File: config.mk
export PLATFORM = asap7
export DESIGN_NAME = sync_fifo_ctrl
export DESIGN_NICKNAME = d
export VERILOG_FILES = /design/src/rtl/sync_fifo_ctrl.sv
export SDC_FILE = /design/constraint.sdc
export NUM_CORES = 1
export LEC_CHECK = 0
export BUFFER_PORTS_ARGS = -buffer_cell BUFx2_ASAP7_75t_R
export CAP_MARGIN = 30
export CORE_UTILIZATION = 25
export CORNER = WC
export CTS_CLUSTER_SIZE = 25
export DETAILED_ROUTE_END_ITERATION = 10
export PLACE_DENSITY = 0.38
export SLEW_MARGIN = 20
export SYNTH_ARGS = -nofsm -noshare
export SYNTH_HDL_FRONTEND = slang
export SYNTH_SLANG_ARGS = --single-unit
File: constraint.sdc
# times in ps, capacitances in fF
create_clock -name clk -period 680 [get_ports clk]
set_input_delay 170 -clock clk [delete_from_list [all_inputs] [get_ports clk]]
set_output_delay 170 -clock clk [all_outputs]
set_load 3 [all_outputs]
File: src/rtl/sync_fifo_ctrl.sv
// Single-clock synchronous FIFO controller.
// Inferred DEPTH x WIDTH dual-port storage, occupancy count, programmable
// almost-full/almost-empty thresholds, overflow/underflow pulses and a
// build-time choice of standard or first-word-fall-through read mode.
//
// Handshake: a write is accepted when wr_en is high and the FIFO is not full;
// a read/pop is accepted when rd_en is high and the FIFO is not empty. A
// refused request changes nothing and raises overflow/underflow for exactly
// one cycle afterwards. In standard mode rd_valid marks the cycle in which
// data_out carries freshly read data; in FWFT mode rd_valid == !empty and
// data_out shows the head entry.
module sync_fifo_ctrl #(
  parameter int WIDTH    = 32,
  parameter int DEPTH    = 16,
  parameter int FWFT     = 0,
  parameter int AF_LEVEL = DEPTH - 2,
  parameter int AE_LEVEL = 2,
  parameter int CW       = $clog2(DEPTH + 1)
) (
  input  logic             clk,
  input  logic             rst,
  input  logic             wr_en,
  input  logic [WIDTH-1:0] data_in,
  input  logic             rd_en,
  output logic [WIDTH-1:0] data_out,
  output logic             rd_valid,
  output logic             empty,
  output logic             full,
  output logic             almost_empty,
  output logic             almost_full,
  output logic [CW-1:0]    count,
  output logic             overflow,
  output logic             underflow
);

  // Pointer width; DEPTH need not be a power of two, so wrap is explicit.
  localparam int            PW       = (DEPTH > 1) ? $clog2(DEPTH) : 1;
  localparam logic [PW-1:0] LAST_IDX = PW'(DEPTH - 1);
  localparam logic [CW-1:0] FULL_CNT = CW'(DEPTH);

  logic [WIDTH-1:0] mem [DEPTH];
  logic [PW-1:0]    wr_ptr;
  logic [PW-1:0]    rd_ptr;
  logic             wr_acc;
  logic             rd_acc;

  // Flags come only from the registered count, never from pointer compares.
  assign empty        = (count == '0);
  assign full         = (count == FULL_CNT);
  assign almost_empty = (int'(count) <= AE_LEVEL);
  assign almost_full  = (int'(count) >= AF_LEVEL);

  assign wr_acc = wr_en & ~full;
  assign rd_acc = rd_en & ~empty;

  // Storage write; not reset, and suppressed during the reset cycle.
  always_ff @(posedge clk) begin
    if (!rst && wr_acc) begin
      mem[wr_ptr] <= data_in;
    end
  end

  // Pointers and occupancy count.
  always_ff @(posedge clk) begin
    if (rst) begin
      wr_ptr <= '0;
      rd_ptr <= '0;
      count  <= '0;
    end else begin
      if (wr_acc) begin
        wr_ptr <= (wr_ptr == LAST_IDX) ? '0 : wr_ptr + PW'(1);
      end
      if (rd_acc) begin
        rd_ptr <= (rd_ptr == LAST_IDX) ? '0 : rd_ptr + PW'(1);
      end
      case ({wr_acc, rd_acc})
        2'b10:   count <= count + CW'(1);
        2'b01:   count <= count - CW'(1);
        default: count <= count;
      endcase
    end
  end

  // Error pulses: one cycle after a request refused by full/empty.
  always_ff @(posedge clk) begin
    if (rst) begin
      overflow  <= 1'b0;
      underflow <= 1'b0;
    end else begin
      overflow  <= wr_en & full;
      underflow <= rd_en & empty;
    end
  end

  generate
    if (FWFT != 0) begin : g_fwft
      // Head entry is presented directly; zero while nothing is stored.
      assign data_out = empty ? '0 : mem[rd_ptr];
      assign rd_valid = ~empty;
    end else begin : g_std
      logic [WIDTH-1:0] data_q;
      logic             valid_q;

      // Registered read port: data appears the cycle after an accepted read
      // and otherwise holds its last value.
      always_ff @(posedge clk) begin
        if (rst) begin
          data_q  <= '0;
          valid_q <= 1'b0;
        end else begin
          valid_q <= rd_acc;
          if (rd_acc) begin
            data_q <= mem[rd_ptr];
          end
        end
      end

      assign data_out = data_q;
      assign rd_valid = valid_q;
    end
  endgenerate

endmodule

* After elaboration in Yosys (flattened, before gate mapping) *
Memory sizes are Yosys's and may differ from the RTL's. A register that Yosys moved wholly into a read port is not among the register bits.
Cells that the tools add are included.

word-level totals
  input port bits = 36
  word-level logic and storage cells = 33
  register bits = 16
  output and inout port bits = 44
  memories kept = 1
  bits in writable memories = 512

memories
  memory  depth  bits a word  read ports  clocked after memory_dff  write ports  RTL line  source
  mem     16     32           1           1                         1            41        logic [WIDTH-1:0] mem [DEPTH];

cells by class
  reduce and logical (&&, ||, !) cells = 4
  equality and inequality tests = 5
  bitwise logic cells = 6
  multiplexer cells = 5
  add/sub/neg operators = 4
  $lt $le $gt $ge = 2

operators by type and width
  operator               count
  $pmux W5 S2            1
  $add A4 B1 Y4 const B  2
  $eq A4 B4 Y1 const B   2
  $mux W4                2
  $add A5 B1 Y5 const B  1
  $eq A5 B5 Y1 const B   1
  $ge A5 B4 Y1 const B   1
  $le A5 B2 Y1 const B   1
  $logic_not A5 Y1       1
  $sub A5 B1 Y5 const B  1
  $and A1 B1 Y1          4
  $eq A2 B1 Y1 const B   1
  $eq A2 B2 Y1 const B   1
  $mux W1                2
  $not A1 Y1             2
  $reduce_bool A2 Y1     1
  $logic_and A1 B1 Y1    1
  $logic_not A1 Y1       1

* Logic depth before layout (Yosys ltp) *
Gate-level depths: netlist of run 1.

  word-level depth = 6
  mapped depth = 11

* Worst setup path before layout of run 1 *
OpenSTA, ideal clock, no wires.

  kind = reg2reg
  start point = register count[3]
  end point = register count[2]
  path slack = 76.8 ps
  data required time = 652.4 ps
  clock period less this slack = 603.2 ps
  buffers on the path = 2
  arrival = 575.6 ps
  stages on the path, launching flop included = 11
  library setup time = 27.6 ps
  cells stage by stage = DFFHQNx1 > AND5x2 > NOR2x1 > BUFx2 > AND2x2 > FAx1 > INVx1 > FAx1 > NAND2x1 > OA211x2 > BUFx2

on the way
  word-level cells in the longest chain between the ends = 5

RTL lines
  what                                               RTL line  source
  from (decl)                                        31        output logic [CW-1:0] count,
  from (signal assigned)                             77        2'b10: count <= count + CW'(1);
  from (signal assigned)                             78        2'b01: count <= count - CW'(1);
  from (signal assigned)                             79        default: count <= count;
  $logic_not A5 Y1 *                                 48        assign empty = (count == '0);
  net empty                                          27        output logic empty,
  $not A1 Y1 *                                       54        assign rd_acc = rd_en & ~empty;
  $and A1 B1 Y1 *                                    54
  $eq A2 B1 Y1 or $eq A2 B2 Y1 (tied branches)       76        case ({wr_acc, rd_acc})
  $pmux W5 S2 or $reduce_bool A2 Y1 (tied branches)  n/a

The timed path passes the listed nets; every way through them passes the cells marked *.
A chain may end at the register's enable or synchronous reset.

==> results of run 1 <==
how the worst min path moves through the flow:
stage | from | to | slack (ps) | cells past startpoint
floorplan | mem[10][0]$_DFFE_PP_ | mem[10][0]$_DFFE_PP_ | 94 | 2
global placement | mem[6][27]$_DFFE_PP_ | mem[6][27]$_DFFE_PP_ | 96 | 2
detailed placement | mem[10][23]$_DFFE_PP_ | mem[10][23]$_DFFE_PP_ | 95 | 2
CTS | wr_en | overflow$_SDFF_PP0_ | 44 | 2
global route | wr_en | overflow$_SDFF_PP0_ | 45 | 2
finish | wr_en | overflow$_SDFF_PP0_ | 57 | 2
synth_stat cells (all sizes together):
| cell type | instances |
|---|---|
| OR3 | 78 |
| NOR2 | 255 |
| AND3 | 11 |
| AND4 | 13 |
| DFFHQN | 560 |
| OA211 | 163 |
| OR4 | 4 |
| AND5 | 2 |
| OA21 | 253 |
| AOI21 | 1 |
| OR5 | 2 |
| AOI221 | 64 |
| NAND2 | 386 |
| AO221 | 32 |
| AO21 | 394 |
| FA | 2 |
| INV | 183 |
| BUF | 291 |
| AND2 | 145 |
| OAI21 | 2 |
| OR2 | 2 |
| XNOR2 | 5 |
state kept, by name, summed over array words and instances, names as in the netlist:
register / count
count: 5
wr_ptr: 4
rd_ptr: 4
mem: 512
data_out: 32
rd_valid: 1
underflow: 1
overflow: 1
kinds of logic after synthesis:
family          share of synthesized area
fa+ha+maj                         0.00109
buf+inv                            0.0900
compound gates                      0.260
simple gates                        0.211
xor+xnor                          0.00214
flops                               0.436
layout by cell type (no fill, tap or decap), types with 3 or more instances in the layout:
master | Yosys | final
AND4x1 | 13 | 13
AND2x2 | 145 | 145
BUFx4f | 10 | 4
XNOR2x2 | 5 | 5
AOI221x1 | 64 | 64
INVx1 | 181 | 177
OR3x1 | 78 | 78
BUFx6f | 17 | 17
DFFHQNx3 | 0 | 3
BUFx2 | 193 | 104
NOR2x1 | 255 | 255
NAND2x1 | 386 | 386
AO21x1 | 394 | 394
AND3x1 | 11 | 11
INVx3 | 0 | 7
BUFx24 | 0 | 3
BUFx5 | 0 | 20
DFFHQNx1 | 560 | 557
AO221x1 | 32 | 32
OA21x2 | 253 | 253
BUFx16f | 0 | 32
BUFx3 | 61 | 12
OA211x2 | 163 | 163
OR4x1 | 4 | 4
BUFx8 | 0 | 5
power groups by stage:
stage               combinational [mW]  sequential [mW]  clock (mW)
floorplan                        0.765             1.13           0
global placement                 0.822             1.14           0
detailed placement               0.824             1.14           0
CTS                              0.827             1.12       0.631
global route                     0.865             1.12       0.655
finish                           0.812             1.12       0.617
layer usage:
| metal | wire, um | GRT usage |
|---|---|---|
| M2 | 4310 | 0.167 |
| M3 | 4650 | 0.140 |
| M4 | 447 | 0.0110 |
| M5 | 253 | 0.0141 |
| M6 | 0 | 0 |
| M7 | 0 | 0 |
layout make-up:
cell class	instances	area, um2
clock buffers	49	13.5
clock inverters	7	1.08
fillers	6435	1110
inverters	183	8.16
multi-input cells	1814	178
flip-flops and latches	560	163
well taps	358	10.4
repair buffers	150	13.2
through the flow:
| step | hold WS (ps) | instances |
|---|---|---|
| floorplan | 93.6 | 2848 |
| global placement | 95.7 | 3065 |
| detailed placement | 95.1 | 3065 |
| CTS | 43.5 | 3121 |
| global route | 44.9 | 3121 |
| finish | 56.6 | 3121 |
==> impl_metrics.json, run 1 <==
{
  "clockPowerShare": 0.242,
  "period_share": 0.854,
  "tightest_slew_ps": 217,
  "pre_cts_slack_ps": 57.8,
  "grt_pass1_wl_um": 13900,
  "syn_avg_cell_area_um2": 0.132,
  "die_y_um": 40.7,
  "crit_path_start": "rd_ptr[1]$_SDFFE_PP0P_",
  "drive_above_1_share": 0.284,
  "max_stage_delay_ps": 105,
  "yosys_warnings": 1,
  "synth_nets": 2886,
  "cts.sinks": 560,
  "synthDistinctLibCells": 28,
  "grt_max_degree": 77,
  "p_leak_nw": 4810,
  "cpLargestDelayFamily": "compound AO/OA/AOI/OAI gates",
  "status": "finished, final reports clean",
  "seqPwrFrac": 0.438,
  "port_buffers": 79,
  "fin_util": 0.260,
  "power_density_nw_per_um2": 6570,
  "synth.area.top_cells": "DFFHQNx1 (44%), AO21x1 (9.2%), NAND2x1 (9.0%)",
  "die_x_um": 40.7,
  "fin_area_um2": 388,
  "reg2regPathDepth": 6,
  "min_period_ps": 581,
  "cts_hold_buffers": 0,
  "finalSetupTns_ps": 0,
  "power.total_mw": 2.54,
  "overflow": 0,
  "drtIter0Drc": 410,
  "cap_violations": 0,
  "synth_area_leader_cell": "DFFHQNx1",
  "antenna_cells": 0,
  "core_area_um2": 1490,
  "vias": 24100,
  "finalWeightedCongestion": 0.528,
  "fmax_mhz": 1720,
  "intPower_mw": 1.76,
  "min_path_type": "in2reg",
  "place_area_um2": 373,
  "ir_drop_mv": 2.62,
  "power_frac_comb": 0.319,
  "pin_count": 80,
  "setup_viol": 0,
  "finalHoldViolCount": 0,
  "crit_type": "reg2reg",
  "clk_latency_ps": 141,
  "netlist_area_um2": 375,
  "reg2reg_from": "rd_ptr[1]$_SDFFE_PP0P_",
  "cts.clk_slew.worst_paths_ps": 24,
  "fin_ws_ps": 99.4,
  "slew_viol_final": 0,
  "fin_skew_ps": 16.6,
  "wl_um": 9660,
  "rsz0062_at_grt": "false",
  "cts_root_buf": "BUFx8",
  "netlist.area_leader.share": 0.436,
  "dpl.hpwl_um": 5600,
  "cp_cell_sequence": "BUFx6f -> AND2x2 -> BUFx2 -> AOI221x1 -> AO221x1 -> OA211x2",
  "switching_share": 0.307,
  "grt.total_usage": 0.0687,
  "endpoint_kind": "register",
  "ys_seq_area_frac": 0.436,
  "power.switching_uw": 781,
  "ant_nets": 0,
  "ys_seq_elements": 560,
  "drt_pass1_iterations": 4,
  "r2r_end": "data_out[24]$_SDFFE_PP0P_",
  "timing.slew.headroom": 0.323,
  "worstPathRequired_ps": 801,
  "area_growth_pct": 3.42,
  "start_kind": "register",
  "start_util": 0.251,
  "rrSetupSlack_ps": 99,
  "nets": 2784,
  "drc_errors": 0,
  "endpoint": "data_out[24]$_SDFFE_PP0P_",
  "wl_per_cell_um": 3.10,
  "critPathMaxFanout": 68,
  "die-area_um2": 1660,
  "cts_buffer_depth": 3,
  "critPathArrivalTime_ps": 701,
  "cts_tree": "built",
  "postCtsSetupRepairBufs": 0,
  "critPathBufInv": 2,
  "cp_slowest_cell": "BUFx2",
  "cp_num_cells": 6,
  "synth_cells": 2848,
  "cts_buffers": 37,
  "grt_pass1_vias": 21500,
  "htree_num_levels": 2,
  "vias_per_cell": 7.73,
  "num_rows": 143,
  "post_cts_resized": 0
}
Note: power is estimated with default switching activity, not from simulation.
==> inputs of run 2 (changes only) <==
- RECOVER_POWER: default -> 25
==> run 2 against run 1 <==
The flow now finishes with violations (slew limit). Design area decreased by 0.22%. Critical path depth unchanged. Clock power barely moved. Via count is 0.41% lower. Routed wire length is essentially flat. Maximum frequency is 5.5% lower. Worst hold slack worse by 0.34 ps. Global-route usage did not move. Sequential share of layout area rose by 0.092 points. Clock skew is 0.13 ps higher. Register-to-register slack lost 34 ps. First-iteration DRC count fell by 1.5%. Critical path type unchanged. Critical endpoint is now mem[4][19]$_DFFE_PP_.
==> impl_metrics.json, run 2 (same netlist as run 1, synthesis figures left out) <==
{
  "status": "finished with violations",
  "violations": "slew limit",
  "largest_register_ffs": 512,
  "pin_count": 80,
  "cts_buffer_depth": 3,
  "layout_common_cells": "DFFHQNx1 (557), AO21x1 (394), NAND2x1 (386)",
  "nets": 2784,
  "finalSetupTns_ps": 0,
  "grt.total_usage": 0.0687,
  "worstPathRequired_ps": 801,
  "timing.slew.headroom": -0.100,
  "grt_max_degree": 77,
  "wl_m2_um": 4320,
  "area_growth_pct": 3.20,
  "clk_latency_ps": 141,
  "wl_m3_um": 4640,
  "fmax_mhz": 1630,
  "core_area_um2": 1490,
  "min_period_ps": 614,
  "gr-usage-m4": 0.0110,
  "cts_hold_buffers": 0,
  "min_path_type": "in2reg",
  "reg2regPathDepth": 6,
  "drtIter0Drc": 404,
  "fin_util": 0.259,
  "postCtsSetupRepairBufs": 0,
  "min_to": "overflow$_SDFF_PP0_",
  "p_leak_nw": 4780,
  "fin_skew_ps": 16.7,
  "grt_util_m3": 0.140,
  "vias": 24000,
  "ir_drop_mv": 2.61,
  "area.sequential_um2": 163,
  "finalWeightedCongestion": 0.528,
  "finalHoldViolCount": 0,
  "wl_um": 9650,
  "r2r_end": "mem[4][19]$_DFFE_PP_",
  "start_util": 0.251,
  "cap_violations": 0,
  "multiInputGateArea_um2": 178,
  "drive_above_1_share": 0.283,
  "critPathArrivalTime_ps": 736,
  "cts_buffers": 37,
  "die_y_um": 40.7,
  "port_buffers": 79,
  "die-area_um2": 1660,
  "hold_start": "wr_en",
  "endpoint_kind": "register",
  "start_kind": "register",
  "critPathMaxFanout": 64,
  "overflow": 0,
  "slew_viol_final": 65,
  "cts_root_buf": "BUFx8",
  "layout_commonest_cell": "DFFHQNx1",
  "drc_errors": 0,
  "vias_per_cell": 7.70,
  "power_density_nw_per_um2": 6580,
  "grt_pass1_vias": 21500,
  "reg2reg_from": "count[3]$_SDFFE_PP0P_",
  "power.total_mw": 2.54,
  "cts.clk_slew.worst_paths_ps": 21,
  "cts.sinks": 560,
  "tightest_slew_ps": 352,
  "setup_viol": 0,
  "dpl.hpwl_um": 5600,
  "drt_pass1_iterations": 4,
  "post_cts_resized": 0,
  "grtUsagem2": 0.167,
  "m4_length_um": 430,
  "die_x_um": 40.7,
  "crit_type": "reg2reg",
  "rrSetupSlack_ps": 66,
  "grt_pass1_wl_um": 13900,
  "antenna_cells": 0,
  "busiest_layer": "M2",
  "num-fill-cells": 6446,
  "rsz0062_at_grt": "false",
  "regMostFlops": "mem",
  "period_share": 0.904,
  "cts_tree": "built",
  "wl_per_cell_um": 3.09,
  "hold_depth": 2,
  "num_rows": 143,
  "htree_num_levels": 2,
  "ant_nets": 0
}
run 2: cell types whose count changed in the layout (fill, tap and decap cells not counted):
cell	delta
BUFx5	-5
AND5x1	+1
INVx2	-2
BUFx3	-4
INVx1	+2
BUFx2	+14
AND5x2	-1
BUFx6f	-5
run 2: power by group:
group / internal, mW / leakage (nW) / switching, mW / total [mW]
Combinational: 0.410 / 2660 / 0.398 / 0.811
Sequential: 1.02 / 1820 / 0.0976 / 1.12
Clock: 0.332 / 302 / 0.284 / 0.617
run 2: cell type report:
| type | count | area share |
|---|---|---|
| Inverter | 183 | 0.0210 |
| Clock inverter | 7 | 0.00279 |
| Clock buffer | 49 | 0.0350 |
| Timing Repair Buffer | 150 | 0.0325 |
| Multi-Input combinational cell | 1814 | 0.459 |
| Tap cell | 358 | 0.0270 |
| Sequential cell | 560 | 0.423 |
run 2: how the worst max path moves through the flow:
| stage | startpoint | end | slack [ps] | cells past startpoint |
|---|---|---|---|---|
| 2_1_floorplan | count[3]$_SDFFE_PP0P_ | count[2]$_SDFFE_PP0P_ | 77 | 10 |
| 3_3_place_gp | wr_en | count[3]$_SDFFE_PP0P_ | 39 | 11 |
| 3_5_place_dp | wr_en | count[3]$_SDFFE_PP0P_ | 58 | 11 |
| 4_1_cts | rd_ptr[1]$_SDFFE_PP0P_ | data_out[24]$_SDFFE_PP0P_ | 86 | 6 |
| 5_1_grt | count[3]$_SDFFE_PP0P_ | mem[4][9]$_DFFE_PP_ | 38 | 6 |
| 6_report | count[3]$_SDFFE_PP0P_ | mem[4][19]$_DFFE_PP_ | 66 | 6 |
run 2: through the flow:
stage	cells	hold slack [ps]	worst slack [ps]	area (um2)
5_1_grt	3121	44.9	37.8	387
6_report	3121	56.2	65.6	387
3_5_place_dp	3065	95.1	57.8	373
4_1_cts	3121	43.5	85.6	388
2_1_floorplan	2848	93.6	76.8	375
3_3_place_gp	3065	95.7	38.6	373
run 2: worst max-delay path: stages, from the launching register on:
cell      delay (ps)
DFFHQNx1         106
AND4x1            51
AOI21x1           85
AND4x1            68
BUFx3            157
NOR2x1            54
AO21x1            43
run 2: layer usage:
layer / vias up / part of all wire
M4: 137 / 0.045
M2: 13800 / 0.45
M7: - / 0
M6: 0 / 0
M5: 0 / 0.027
M3: 781 / 0.48
M1: 9276 / -
==> inputs of run 3 (changes only) <==
- BUFFER_PORTS_ARGS: -buffer_cell BUFx2_ASAP7_75t_R -> default
- DONT_BUFFER_PORTS: default -> 1
- PLACE_DENSITY: 0.38 -> 0.39
- clock period: 680 -> 530 ps (I/O delays scaled with it)
==> run 3 against run 2 <==
The flow now finishes without violations. Total power up 33%. Largest power group unchanged. Die area unchanged. Non-clock buffer count up 15. Register-to-register slack worse by 56 ps. First-iteration DRC count down 7.2%. Critical path depth up 2. Via count up 1.0%. Combinational power up 29%. Worst hold slack worse by 39 ps. Worst setup slack worse by 56 ps. Design area up 1.8%. Global-route usage about the same.
==> impl_metrics.json, run 3 (same netlist as run 1, synthesis figures left out) <==
{
  "r2r_end": "rd_ptr[2]$_SDFFE_PP0P_",
  "holdWs_ps": 17.5,
  "cts_buffers": 38,
  "reg2reg_from": "count[3]$_SDFFE_PP0P_",
  "cts.sinks": 560,
  "drtIter0Drc": 375,
  "largest_register_ffs": 512,
  "pre_cts_slack_ps": 13.5,
  "worstPathRequired_ps": 642,
  "core_area_um2": 1490,
  "layout_common_cells": "DFFHQNx1 (557), AO21x1 (394), NAND2x1 (386)",
  "ir_drop_mv": 2.66,
  "cts_root_buf": "BUFx8",
  "crit_type": "reg2reg",
  "power.switching_mw": 1.01,
  "fin_util": 0.264,
  "start_util": 0.251,
  "hold_start": "data_in[27]",
  "num_rows": 143,
  "min_period_ps": 520,
  "drive_above_1_share": 0.291,
  "start_kind": "register",
  "area_growth_pct": 5.08,
  "slew_viol_final": 0,
  "vias": 24300,
  "grt_pass1_wl_um": 13800,
  "reg2regPathDepth": 8,
  "status": "finished, final reports clean",
  "finalWeightedCongestion": 0.536,
  "min_to": "mem[15][27]$_DFFE_PP_",
  "critPathArrivalTime_ps": 632,
  "intPower_mw": 2.37,
  "hold_depth": 2,
  "antenna_cells": 0,
  "critPathMaxFanout": 17,
  "vias_per_cell": 7.71,
  "tightest_slew_ps": 217,
  "ant_nets": 0,
  "setup_viol": 0,
  "switching_share": 0.298,
  "layout_commonest_cell": "DFFHQNx1",
  "power_density_nw_per_um2": 8580,
  "fin_ws_ps": 9.85,
  "die_y_um": 40.7,
  "grt_max_degree": 43,
  "max_stage_delay_ps": 100,
  "endpoint_kind": "register",
  "power_frac_comb": 0.312,
  "cts_tree": "built",
  "num-fill-cells": 6362,
  "drt_pass1_iterations": 4,
  "pin_count": 80,
  "grt.total_usage": 0.0682,
  "cap_violations": 0,
  "finalHoldViolCount": 0,
  "dpl.hpwl_um": 5800,
  "cp_cell_sequence": "BUFx3 -> AND5x2 -> BUFx2 -> OR2x2 -> BUFx5 -> OR3x1 -> XNOR2x2 -> AND2x2",
  "wl_um": 9650,
  "grt_pass1_vias": 21600,
  "min_path_type": "in2reg",
  "cp_slowest_cell": "DFFHQNx1",
  "die_x_um": 40.7,
  "drc_errors": 0,
  "regMostFlops": "mem",
  "nets": 2800,
  "timing.slew.headroom": 0.322,
  "cts_buffer_depth": 3,
  "htree_num_levels": 2,
  "clockPowerShare": 0.266,
  "port_buffers": 0,
  "fmax_mhz": 1920,
  "cts.clk_slew.worst_paths_ps": 22,
  "fin_skew_ps": 12.8,
  "p_leak_nw": 4990,
  "seqPwrFrac": 0.422,
  "wl_per_cell_um": 3.07,
  "overflow": 0,
  "die-area_um2": 1660,
  "clk_latency_ps": 140,
  "period_share": 0.981,
  "rrSetupSlack_ps": 10
}
==> run 3: final cells by class <==
cell class                      count  area (um2)  area share
Multi-Input combinational cell   1814         178       0.452
Sequential cell                   560         163       0.415
Clock buffer                       65        17.0      0.0433
Timing Repair Buffer              165        16.3      0.0414
Tap cell                          358        10.4      0.0265
Inverter                          183        8.16      0.0207
Clock inverter                      4       0.539     0.00137
==> run 3: worst max-delay path by stage <==
stage                                startpoint                      to  slack (ps)  cells after the start
final                     count[3]$_SDFFE_PP0P_  rd_ptr[2]$_SDFFE_PP0P_          10                      8
after global routing      count[3]$_SDFFE_PP0P_                   empty          -4                      3
after CTS                 count[4]$_SDFFE_PP0P_   mem[14][23]$_DFFE_PP_           5                      8
after detailed placement  count[4]$_SDFFE_PP0P_    mem[13][8]$_DFFE_PP_          14                      8
after global placement                    wr_en   count[3]$_SDFFE_PP0P_          16                     10
after floorplan           count[4]$_SDFFE_PP0P_   count[2]$_SDFFE_PP0P_         -25                     10
==> run 3: stage by stage <==
stage               area, um2  total power, mW  TNS (ps)  cells
global route              394             3.51     -7.06   3149
global placement          373             2.50         0   3036
CTS                       393             3.41         0   3144
finish                    394             3.38         0   3149
floorplan                 375             2.43     -49.6   2848
detailed placement        373             2.50         0   3036
==> run 3: critical path, delay by kind of cell (launching register included) <==
kind / cells / cell delay [ps]
DFF: 1 / 100
buffers and inverters: 3 / 143
and+or+nand+nor: 4 / 187
xor gates and xnor gates: 1 / 50
==> run 3: repair_timing <==
item                       CTS  global route
hold endpoints to repair   490             0
resized for setup            0             1
setup buffers                0             5
setup endpoints to repair    0            87
hold buffers                39             0
==> run 3: power groups by stage <==
stage	sequential (mW)	clock [mW]	combinational (mW)
final	1.43	0.899	1.05
after detailed placement	1.46	0	1.04
after global routing	1.44	0.951	1.12
after CTS	1.43	0.919	1.07
after floorplan	1.45	0	0.984
after global placement	1.46	0	1.04
==> run 3: layer usage <==
| metal | GRT usage | routed length [um] | up-vias |
|---|---|---|---|
| M7 | 0 | 0 | - |
| M6 | 0 | 0 | 0 |
| M5 | 0.0107 | 200 | 0 |
| M4 | 0.0113 | 427 | 130 |
| M3 | 0.139 | 4650 | 850 |
| M2 | 0.169 | 4380 | 14000 |
| M1 | - | - | 9320 |
